**src/rtl/student_sched_fsm.sv**
```systemverilog
// Daily schedule state machine for a student: moves between sleeping,
// eating, commuting, lectures, study and leisure activities based on
// level condition flags, with timed LECTURE/STUDY visits, an awake-time
// limit that forces SLEEP, and a wake-up (day) counter.
module student_sched_fsm #(
  parameter int CNT_W     = 4,
  parameter int DAY_W     = 8,
  parameter int MAX_AWAKE = 64
) (
  input  logic             clk,
  input  logic             rst,
  input  logic             alarm,
  input  logic             bus,
  input  logic             hungry,
  input  logic             lecture,
  input  logic             tired,
  input  logic             homework,
  input  logic             design_work,
  input  logic             brain_no_work,
  input  logic             energy,
  input  logic [CNT_W-1:0] num_lectures,
  input  logic [CNT_W-1:0] num_assignments,
  output logic [3:0]       state_out,
  output logic [CNT_W-1:0] work_count,
  output logic [DAY_W-1:0] day_count,
  output logic             forced_sleep
);

  localparam int AW = (MAX_AWAKE > 1) ? $clog2(MAX_AWAKE) : 1;

  typedef enum logic [3:0] {
    SLEEP       = 4'd0,
    EAT         = 4'd1,
    BUS         = 4'd2,
    LECTURE     = 4'd3,
    TIM_HORTONS = 4'd4,
    STUDY       = 4'd5,
    DESIGN_TEAM = 4'd6,
    NETFLIX     = 4'd7,
    GYM         = 4'd8,
    SOCIALIZE   = 4'd9
  } state_t;

  state_t           state;
  state_t           normal_nxt;
  state_t           state_nxt;
  logic [AW-1:0]    awake;
  logic [CNT_W-1:0] lect_lim;
  logic [CNT_W-1:0] study_lim;
  logic             lect_done;
  logic             study_done;
  logic             timeout;
  logic             force_pulse;
  logic             visit_stay;

  // A zero limit behaves as a single-cycle visit; limits are compared live.
  assign lect_lim   = (num_lectures == '0) ? CNT_W'(1) : num_lectures;
  assign study_lim  = (num_assignments == '0) ? CNT_W'(1) : num_assignments;
  assign lect_done  = (work_count >= (lect_lim - CNT_W'(1)));
  assign study_done = (work_count >= (study_lim - CNT_W'(1)));

  assign state_out = state;

  // Rule-based next state, before the awake-timeout override.
  always_comb begin
    normal_nxt = state;
    case (state)
      SLEEP: begin
        if (alarm && bus)         normal_nxt = BUS;
        else if (alarm && hungry) normal_nxt = EAT;
      end
      EAT:         if (bus) normal_nxt = BUS;
      BUS: begin
        if (lecture)            normal_nxt = LECTURE;
        else if (homework)      normal_nxt = TIM_HORTONS;
        else if (energy)        normal_nxt = GYM;
        else if (brain_no_work) normal_nxt = NETFLIX;
        else                    normal_nxt = SOCIALIZE;
      end
      LECTURE:     if (lect_done) normal_nxt = STUDY;
      TIM_HORTONS: normal_nxt = STUDY;
      STUDY:       if (study_done) normal_nxt = design_work ? DESIGN_TEAM : EAT;
      DESIGN_TEAM: if (hungry && !design_work) normal_nxt = EAT;
      NETFLIX:     if (tired) normal_nxt = SLEEP;
      SOCIALIZE:   if (tired) normal_nxt = SLEEP;
      GYM:         if (tired || !energy) normal_nxt = SLEEP;
      default:     normal_nxt = SLEEP;
    endcase
  end

  // Awake timeout overrides every rule; the pulse only marks a changed outcome.
  always_comb begin
    timeout     = (state != SLEEP) && (awake == AW'(MAX_AWAKE - 1));
    state_nxt   = timeout ? SLEEP : normal_nxt;
    force_pulse = timeout && (normal_nxt != SLEEP);
    visit_stay  = (state_nxt == state) && ((state == LECTURE) || (state == STUDY));
  end

  // State register.
  always_ff @(posedge clk) begin
    if (rst) state <= SLEEP;
    else     state <= state_nxt;
  end

  // Visit, awake and day counters plus the forced-sleep pulse.
  always_ff @(posedge clk) begin
    if (rst) begin
      work_count   <= '0;
      awake        <= '0;
      day_count    <= '0;
      forced_sleep <= 1'b0;
    end else begin
      work_count   <= visit_stay ? (work_count + CNT_W'(1)) : '0;
      awake        <= ((state == SLEEP) || (state_nxt == SLEEP)) ? '0 : (awake + AW'(1));
      day_count    <= ((state == SLEEP) && (state_nxt != SLEEP)) ? (day_count + DAY_W'(1))
                                                                 : day_count;
      forced_sleep <= force_pulse;
    end
  end

endmodule

```
**config.mk**
```make
export PLATFORM = asap7
export DESIGN_NAME = student_sched_fsm
export DESIGN_NICKNAME = d
export VERILOG_FILES = /design/src/rtl/student_sched_fsm.sv
export SDC_FILE = /design/constraint.sdc
export NUM_CORES = 1
export LEC_CHECK = 0
export ABC_AREA = 1
export BUFFER_PORTS_ARGS = -buffer_cell BUFx2_ASAP7_75t_R
export CAP_MARGIN = 15
export CELL_PAD_IN_SITES_DETAIL_PLACEMENT = 0
export CELL_PAD_IN_SITES_GLOBAL_PLACEMENT = 1
export CORE_MARGIN = 2
export CORE_UTILIZATION = 48
export CORNER = WC
export CTS_CLUSTER_DIAMETER = 30
export CTS_CLUSTER_SIZE = 24
export DETAILED_ROUTE_END_ITERATION = 8
export GPL_TIMING_DRIVEN = 1
export HOLD_SLACK_MARGIN = 15.0
export PLACE_DENSITY = 0.84
export SLEW_MARGIN = 20
export SYNTH_ARGS = -nofsm -noshare
export SYNTH_HDL_FRONTEND = slang
export SYNTH_SLANG_ARGS = --single-unit
export TNS_END_PERCENT = 20
```
**constraint.sdc**
```tcl
# times in ps, capacitances in fF
create_clock -name clk -period 722 [get_ports clk]
set_input_delay 36.1 -clock clk [delete_from_list [all_inputs] [get_ports clk]]
set_output_delay 36.1 -clock clk [all_outputs]
set_load 10 [all_outputs]
```
Word level (Yosys, flattened, before mapping)
Index checks and enable logic that the tools add are counted.

Word-level logic and storage cells: 63. Bits of input ports: 19. Bits in registers: 23. Output and inout bits: 17.

Mux-type cells: 17. Equal/unequal tests: 11. Add/sub/neg operators: 5. Order comparisons: 2. Reduce and logical (&&, ||, !) cells: 22. Bitwise operators: 1.

Operators with widths (number): $mux W4 (15); $pmux W4 S9 (1); $eq A4 B3 Y1 const B (4); $logic_not A4 Y1 (4); $reduce_bool A4 Y1 (3); $add A8 B1 Y8 const B (1); $eq A4 B2 Y1 const B (2); $eq A4 B4 Y1 const B (2); $ge A4 B4 Y1 (2); $sub A4 B1 Y4 const B (2); $logic_and A1 B1 Y1 (7); $add A6 B1 Y6 const B (1); $eq A6 B6 Y1 const B (1); $reduce_or A2 Y1 (3); $add A4 B1 Y4 const B (1); $eq A4 B1 Y1 const B (1); $eq A4 B4 Y1 (1); $logic_or A1 B1 Y1 (3); $mux W3 (1); $logic_not A1 Y1 (2); $not A1 Y1 (1).

Depth between registers and ports, before layout
Gate-level depths: netlist (run 1).

Word-level depth: 11. Depth in mapped cells: 13. Depth with buffers taken out: 12.

Worst setup path after synthesis (run 1)
No wires, ideal clock.

Path kind: flip-flop to flip-flop. From: reg state[3] (netlist: state_out[3]). To: reg day_count[0]. Setup time: 30.0 ps. Path slack: 198.2 ps. Arrival time: 493.8 ps. Path buffers: 0. Period minus slack after synthesis: 523.8 ps. Data required time: 692.0 ps. Stages on the path, launching flop included: 12. Cells stage by stage: DFFHQNx1 > INVx4 > NOR2x2 > AND4x2 > INVx2 > NAND2x2 > NOR3x2 > NAND2x2 > NOR2x1 > AOI21x1 > OAI21x1 > NOR2x2.

Word-level cells in the longest chain between the ends: 6. Elaborated cells on any way between the ends: 25. Those cells by class: eq/ne: 9; mux: 10; reduce/logical: 6.

Ends and longest elaborated chain: start: declaration (RTL line 44) `state_t state;`; start signal: assignment (RTL line 102) `else state <= state_nxt;`; $eq A4 B4 Y1 (tied with other cells) (RTL line 67) `case (state)`; $reduce_or A2 Y1 (no line) or $mux W4 (tied branches); $pmux W4 S9 (RTL line 67); $mux W4 (RTL line 94) `state_nxt = timeout ? SLEEP : normal_nxt;`; $reduce_bool A4 Y1 (RTL line 115) `day_count <= ((state == SLEEP) && (state_nxt != SLEEP)) ? (day_count + DAY_W'(1))`; $logic_and A1 B1 Y1 * (RTL line 115); end signal: assignment (RTL line 115); end: declaration (RTL line 25) `output logic [DAY_W-1:0] day_count,`.

Mark *: on every way between the ends. The rest lies on a longest branch, timed or not. A chain may end at the register's enable or synchronous reset.

Worst setup path in the final report (run 1)
From: reg state[1] (netlist: state_out[1]). To: reg day_count[0].

Same word-level chain as after synthesis.

==> impl_metrics.csv, run 1 <==
group,metric,value,unit
clocking,cts_tree,"built",
timing,min_period,566,ps
critical_path,cpMostUsedCell,"NOR2x1",
critical_path,cpMaxStageDelayCell,"DFFHQNx1",
clocking,cts_buffers,3,
cells_and_area,fill_cells,358,
clocking,clk_pin_slew,61,ps
critical_path,r2r-end,"day_count[0]$_SDFFE_PP0P_",
routing,num_vias,1910,
die,fp.dieW,11.9,microns
clocking,cts_buffer_depth,2,
clocking,htreeDepth,1,
min_path,hp-start,"rst",
global_route,grt-ovfl-total,0,
cells_and_area,area_growth,12.2,%
routing,wl_m2,204,microns
critical_path,worstPathArrival,618,ps
critical_path,startpoint_type,"register",
critical_path,required,774,ps
timing,skew,6.44,ps
cells_and_area,layout_commonest_cell,"BUFx2",
timing,finalCritPeriodShare,78.4,%
global_route,grt_use_total,4.58,%
logic_synthesis,synth_fp_nets,261,
critical_path,cp-end-kind,"register",
logic_synthesis,synth_warnings,1,
pwr,p_per_area,2570,mW/mm^2
global_route,grt_pass1_vias,1962,
placement,port_buffers,35,
logic_synthesis,syn_avg_cell_area,0.123,sq um
pwr,power,0.0859,mW
clocking,cts_root_buf,"BUFx2",
logic_synthesis,ys_seq_area_share,22.5,%
cells_and_area,utilization,56.8,%
placement,gp_congestion,0.586,
logic_synthesis,ys.flop_type,"DFFHQNx1",
min_path,holdPathEnd,"day_count[5]$_SDFFE_PP0P_",
routing,dr_wl_m4,33,microns
logic_synthesis,synth_top_cell_area_share,22.5,%
die,start_util,50.6,%
critical_path,slowest_delay,154,ps
min_path,min_path_cells,3,
cells_and_area,n_antenna_cell,0,
die,die_y,11.9,microns
logic_synthesis,yosys.area.top_type,"DFFHQNx1",
logic_synthesis,synthArstFlopShare,0,%
die,core,58.8,sq um
routing,wire_per_inst,1.50,microns
pwr,power_leakage,423,nW
timing,max_slew_margin,50.4,%
cells_and_area,final_cell_mix,"39 x BUFx2, 35 x NOR2x1, 32 x INVx1, 26 x NAND2x1, 23 x DFFHQNx1",
cells_and_area,layout.nets,295,
timing,hold_viol,0,
routing,vias_per_cell,5.77,
timing,fmax,1770,MHz
critical_path,crit_chain,"NAND2x1, NOR2x1, NOR2x1, NAND3x2, NOR3x2, NAND2x2, NOR2x1, AOI21x1, OAI21x1, NOR2x2",
pwr,vdd_drop_max,0.968,mV
critical_path,critPathKind,"reg -> reg",
clocking,clock-sinks,23,
timing,slew_violations,0,
clocking,clk_latency,72,ps
clocking,post_cts_resized,0,
critical_path,reg2reg_slack,156,ps
timing,setup_violations,0,
critical_path,r2r-start,"state_out[1]$_SDFF_PP0_",
cells_and_area,final_cell_count_no_fill,331,
timing,rsz0062_at_grt,"no",
die,rows,28,
routing,routed_wl,498,microns
global_route,grt_pass1_wl,854,microns
global_route,grt_max_degree,14,
critical_path,worst-path-max-fanout,9,
die,die_area,141,sq um
job,cap_violations,0,
logic_synthesis,synthCells,242,
logic_synthesis,syn_area,29.8,sq um
timing,worstMarginPinSlew,159,ps
run_status,status,"completed",
logic_synthesis,ys_ff_latch,23,
die,io_pins,36,
logic_synthesis,yosys.cell_types.count,36,
timing,setup_tns,0,ps
routing,drc,0,
cells_and_area,drive_gt1_share,34.5,%
routing,top_layer,"M5",
routing,firstDrtPassIters,2,
placement,post-dp-hpwl,428,microns
placement,place_inst,326,
critical_path,worst_r2r_path_depth,10,
routing,dr_wl_m3,228,microns
logic_synthesis,synth_area_leaders,"DFFHQNx1 23%, NOR2x1 10%, OAI21x1 8.2%",
routing,drtIter0Drc,49,
routing,ant_nets,0,
min_path,hold_class,"in -> reg",
## critical path, delay by kind of cell, from the launching register on
kind / cells / cell delay, ps
AOI/OAI and AO/OA: 2 / 115
DFF: 1 / 154
and+or+nand+nor: 8 / 274
## sequential cells by signal, indices dropped and copies added, names as in the netlist
name,flops
work_count,4
awake,6
state_out,4
day_count,8
forced_sleep,1
## final cells by class
cell class / instances / area [sq um] / share of cell area (%)
multi-input combinational: 171 / 19.9 / 59.5
sequential: 23 / 6.71 / 20.1
timing repair buffer: 36 / 2.62 / 7.86
inverter: 41 / 2.14 / 6.42
tap: 56 / 1.63 / 4.89
clock buffer: 4 / 0.423 / 1.27
## cells by family after synthesis
| group | Yosys count | synth area share, % |
|---|---|---|
| and+or+nand+nor | 110 | 40.5 |
| buffers and inverters | 48 | 10.7 |
| AOI/OAI and AO/OA | 46 | 18.2 |
| DFF | 23 | 22.5 |
| xor gates and xnor gates | 15 | 8.08 |
## power breakdown
part           switching, mW  internal, mW  total, mW
combinational         0.0230        0.0115     0.0348
clock                0.00894       0.00792     0.0169
sequential           0.00241        0.0318     0.0342
## synthesized netlist by cell type (2+ instances only)
| library cell | n |
|---|---|
| AND3x2 | 2 |
| NAND2x2 | 9 |
| NAND3x1 | 4 |
| BUFx6f | 2 |
| DFFHQNx1 | 23 |
| AND3x1 | 2 |
| NOR2x2 | 7 |
| INVx2 | 4 |
| AOI21x1 | 17 |
| XNOR2x2 | 3 |
| AO21x1 | 3 |
| OR3x1 | 5 |
| AND2x2 | 7 |
| INVx1 | 32 |
| OAI22x1 | 2 |
| OAI21x1 | 21 |
| BUFx2 | 2 |
| BUFx12f | 2 |
| NOR2x1 | 35 |
| NOR3x1 | 6 |
| NOR3x2 | 2 |
| INVx4 | 2 |
| XOR2x2 | 12 |
| NAND2x1 | 26 |
## routing by layer
layer | track usage (%) | up-vias
M7 | 0 | -
M1 | - | 819
M5 | 1.93 | 0
M6 | 0 | 0
M4 | 1.44 | 29
M2 | 9.79 | 1001
M3 | 9.06 | 61
## worst max-delay path by stage
stage          cells past startpoint                     from                         to
3_3_place_gp                      10  state_out[1]$_SDFF_PP0_  day_count[0]$_SDFFE_PP0P_
5_1_grt                           10  state_out[1]$_SDFF_PP0_  day_count[0]$_SDFFE_PP0P_
6_report                          10  state_out[1]$_SDFF_PP0_  day_count[0]$_SDFFE_PP0P_
3_5_place_dp                      10  state_out[1]$_SDFF_PP0_  day_count[0]$_SDFFE_PP0P_
4_1_cts                           10  state_out[1]$_SDFF_PP0_  day_count[0]$_SDFFE_PP0P_
2_1_floorplan                     11  state_out[3]$_SDFF_PP0_  day_count[0]$_SDFFE_PP0P_
## metrics by stage
step	worst slack [ps]	hold WS (ps)	cell area, sq um
after global routing	124	30.0	33.4
after floorplan	198	61.6	29.8
final	156	28.7	33.4
after detailed placement	161	96.4	32.9
after global placement	162	95.2	32.9
after CTS	151	28.9	33.4
## repair_timing
action / 4_1_cts / 5_1_grt
endpoints found under the hold margin: 9 / 0
setup buffers: 0 / 0
hold buffers: 1 / 0
Power figures use the tool's default switching activity.
==> run 2: changes to the inputs <==
--- a/config.mk
+++ b/config.mk
@@ -11,14 +11,14 @@
 export CELL_PAD_IN_SITES_DETAIL_PLACEMENT = 0
 export CELL_PAD_IN_SITES_GLOBAL_PLACEMENT = 1
 export CORE_MARGIN = 2
-export CORE_UTILIZATION = 48
+export CORE_UTILIZATION = 41
 export CORNER = WC
 export CTS_CLUSTER_DIAMETER = 30
 export CTS_CLUSTER_SIZE = 24
 export DETAILED_ROUTE_END_ITERATION = 8
 export GPL_TIMING_DRIVEN = 1
 export HOLD_SLACK_MARGIN = 15.0
-export PLACE_DENSITY = 0.84
+export PLACE_DENSITY = 0.76
 export SLEW_MARGIN = 20
 export SYNTH_ARGS = -nofsm -noshare
 export SYNTH_HDL_FRONTEND = slang
==> constraint.sdc (replaced) <==
# times in ps, capacitances in fF
create_clock -name clk -period 510 [get_ports clk]
set_input_delay 25.5 -clock clk [delete_from_list [all_inputs] [get_ports clk]]
set_output_delay 25.5 -clock clk [all_outputs]
set_load 10 [all_outputs]
==> impl_metrics.csv, run 2 (same netlist as run 1, synthesis figures left out) <==
group,metric,value,unit
run_status,status,"completed",
timing,max_slew_margin,67.5,%
clocking,cts_buffers,3,
routing,ant_nets,0,
routing,drc,0,
critical_path,reg2reg_slack,17,ps
clocking,clock-sinks,23,
min_path,hold_class,"in -> reg",
global_route,grt_max_degree,14,
routing,num_vias,2023,
die,die_area,157,sq um
pwr,p_per_area,3680,mW/mm^2
timing,finalCritPeriodShare,96.6,%
pwr,swShare,39.0,%
die,fp.dieW,12.5,microns
pwr,p_switching,0.0518,mW
cells_and_area,area_growth,21.0,%
pwr,p_comb_share,46.5,%
timing,setup_violations,0,
routing,wire_per_inst,1.50,microns
routing,dr_wl_m4,38,microns
cells_and_area,layout_commonest_cell,"BUFx2",
clocking,clk_pin_slew,63,ps
critical_path,crit_start,"state_out[3]$_SDFF_PP0_",
die,rows,30,
cells_and_area,largest_reg_flops,8,
timing,layout_setup_ws,17.3,ps
critical_path,required,562,ps
placement,gp_congestion,0.562,
cells_and_area,fill_cells,393,
routing,drtIter0Drc,43,
placement,post-dp-hpwl,456,microns
critical_path,worst_r2r_path_depth,11,
pwr,p_clk_share,18.2,%
cells_and_area,final_cell_count_no_fill,360,
die,core,68.2,sq um
timing,skew,6.97,ps
routing,firstDrtPassIters,2,
min_path,min_path_cells,6,
clocking,htreeDepth,1,
critical_path,critPathCapture,"work_count[0]$_SDFF_PP0_",
timing,min_period,493,ps
cells_and_area,reg.largest.list,"day_count (8), awake (6)",
timing,rsz0062_at_grt,"yes",
routing,wl_m2,223,microns
critical_path,cp-end-kind,"register",
cells_and_area,final_cell_mix,"52 x BUFx2, 35 x NOR2x1, 32 x INVx1, 25 x NAND2x1",
cells_and_area,n_antenna_cell,0,
pwr,p_seq_share,35.2,%
clocking,clk_latency,73,ps
cells_and_area,largest_register,"day_count",
critical_path,startpoint_type,"register",
global_route,grt_use_total,4.38,%
routing,vias_per_cell,5.62,
cells_and_area,utilization,52.8,%
job,cap_violations,0,
die,die_y,12.5,microns
die,start_util,43.6,%
global_route,grt_pass1_vias,2007,
critical_path,worst-path-max-fanout,4,
cells_and_area,drive_gt1_share,41.0,%
critical_path,worstPathArrival,544,ps
critical_path,critPathKind,"reg -> reg",
placement,place_inst,345,
cells_and_area,layout.nets,320,
routing,routed_wl,540,microns
pwr,power_leakage,480,nW
routing,dr_wl_m3,250,microns
timing,hold_viol,0,
clocking,cts_tree,"built",
pwr,vdd_drop_max,1.15,mV
die,io_pins,36,
timing,slew_violations,0,
placement,placed_area,34.3,sq um
cells_and_area,design_area,36.0,sq um
pwr,intPower,0.0804,mW
timing,fmax,2030,MHz
critical_path,r2r-start,"state_out[3]$_SDFF_PP0_",
timing,worstMarginPinSlew,104,ps
placement,port_buffers,35,
critical_path,r2r-end,"work_count[0]$_SDFF_PP0_",
clocking,cts_buffer_depth,2,
clocking,cts_root_buf,"BUFx2",
global_route,grt-ovfl-total,0,
global_route,grt_pass1_wl,896,microns
placement,dp_slack,-11.0,ps
-- run 2: cell count changes in the layout (fill, tap and decap cells not counted), sizes merged --
| cell | before | now |
|---|---|---|
| BUF | 40 | 65 |
-- run 2: power groups by stage --
stage / Clock [mW] / Sequential [mW] / Combinational [mW]
global route: 0.0261 / 0.0469 / 0.0645
CTS: 0.0245 / 0.0468 / 0.0614
global placement: 0 / 0.0492 / 0.0557
floorplan: 0 / 0.0488 / 0.0452
finish: 0.0242 / 0.0467 / 0.0618
detailed placement: 0 / 0.0491 / 0.0558
-- run 2: worst max-delay path, cell delays in order (launching register included) --
cell and delay (ps):
DFFHQNx2 122, BUFx3 43, NAND2x2 23, OR3x1 40, INVx1 21, NOR2x1 16, AND3x2 46, NAND2x2 16
BUFx2 35, NAND2x1 24, XOR2x2 58, NOR3x1 26
-- run 2: worst min-delay path by stage --
stage | from | end
after floorplan | rst | day_count[0]$_SDFFE_PP0P_
after global placement | rst | day_count[3]$_SDFFE_PP0P_
after detailed placement | rst | day_count[1]$_SDFFE_PP0P_
after CTS | bus | state_out[0]$_SDFF_PP0_
after global routing | bus | state_out[0]$_SDFF_PP0_
final | bus | state_out[0]$_SDFF_PP0_
-- run 2: repair_timing --
item                                   in CTS  in global routing
endpoints found under the hold margin      10                  0
resized for setup                           1                  4
setup buffers                               5                  3
setup endpoints to repair                  12                 12
pin swaps                                   1                  2
hold buffers                                3                  0
-- run 2: per-layer routing --
metal | vias up | global-route usage (%) | share of wire [%]
M1 | 870 | - | -
M3 | 62 | 8.74 | 46
M2 | 1068 | 9.58 | 41
M6 | 0 | 0 | 0
M5 | 0 | 1.46 | 5.2
M4 | 23 | 1.45 | 7.0
M7 | - | 0 | 0
-- run 2: cell type report --
class / count / area [sq um] / share of cell area, %
inverter: 41 / 2.16 / 5.99
multi-input combinational: 171 / 19.9 / 55.3
tap: 60 / 1.75 / 4.86
sequential: 23 / 6.74 / 18.7
timing repair buffer: 61 / 5.03 / 14.0
clock buffer: 4 / 0.423 / 1.17
-- run 2: metrics by stage --
step	hold slack, ps	total power [mW]	TNS [ps]
after floorplan	51.1	0.0940	-1.29
after global placement	84.8	0.105	-2.98
after detailed placement	84.5	0.105	-26.5
after CTS	29.4	0.133	0
after global routing	30.7	0.137	-1.35
final	27.1	0.133	0
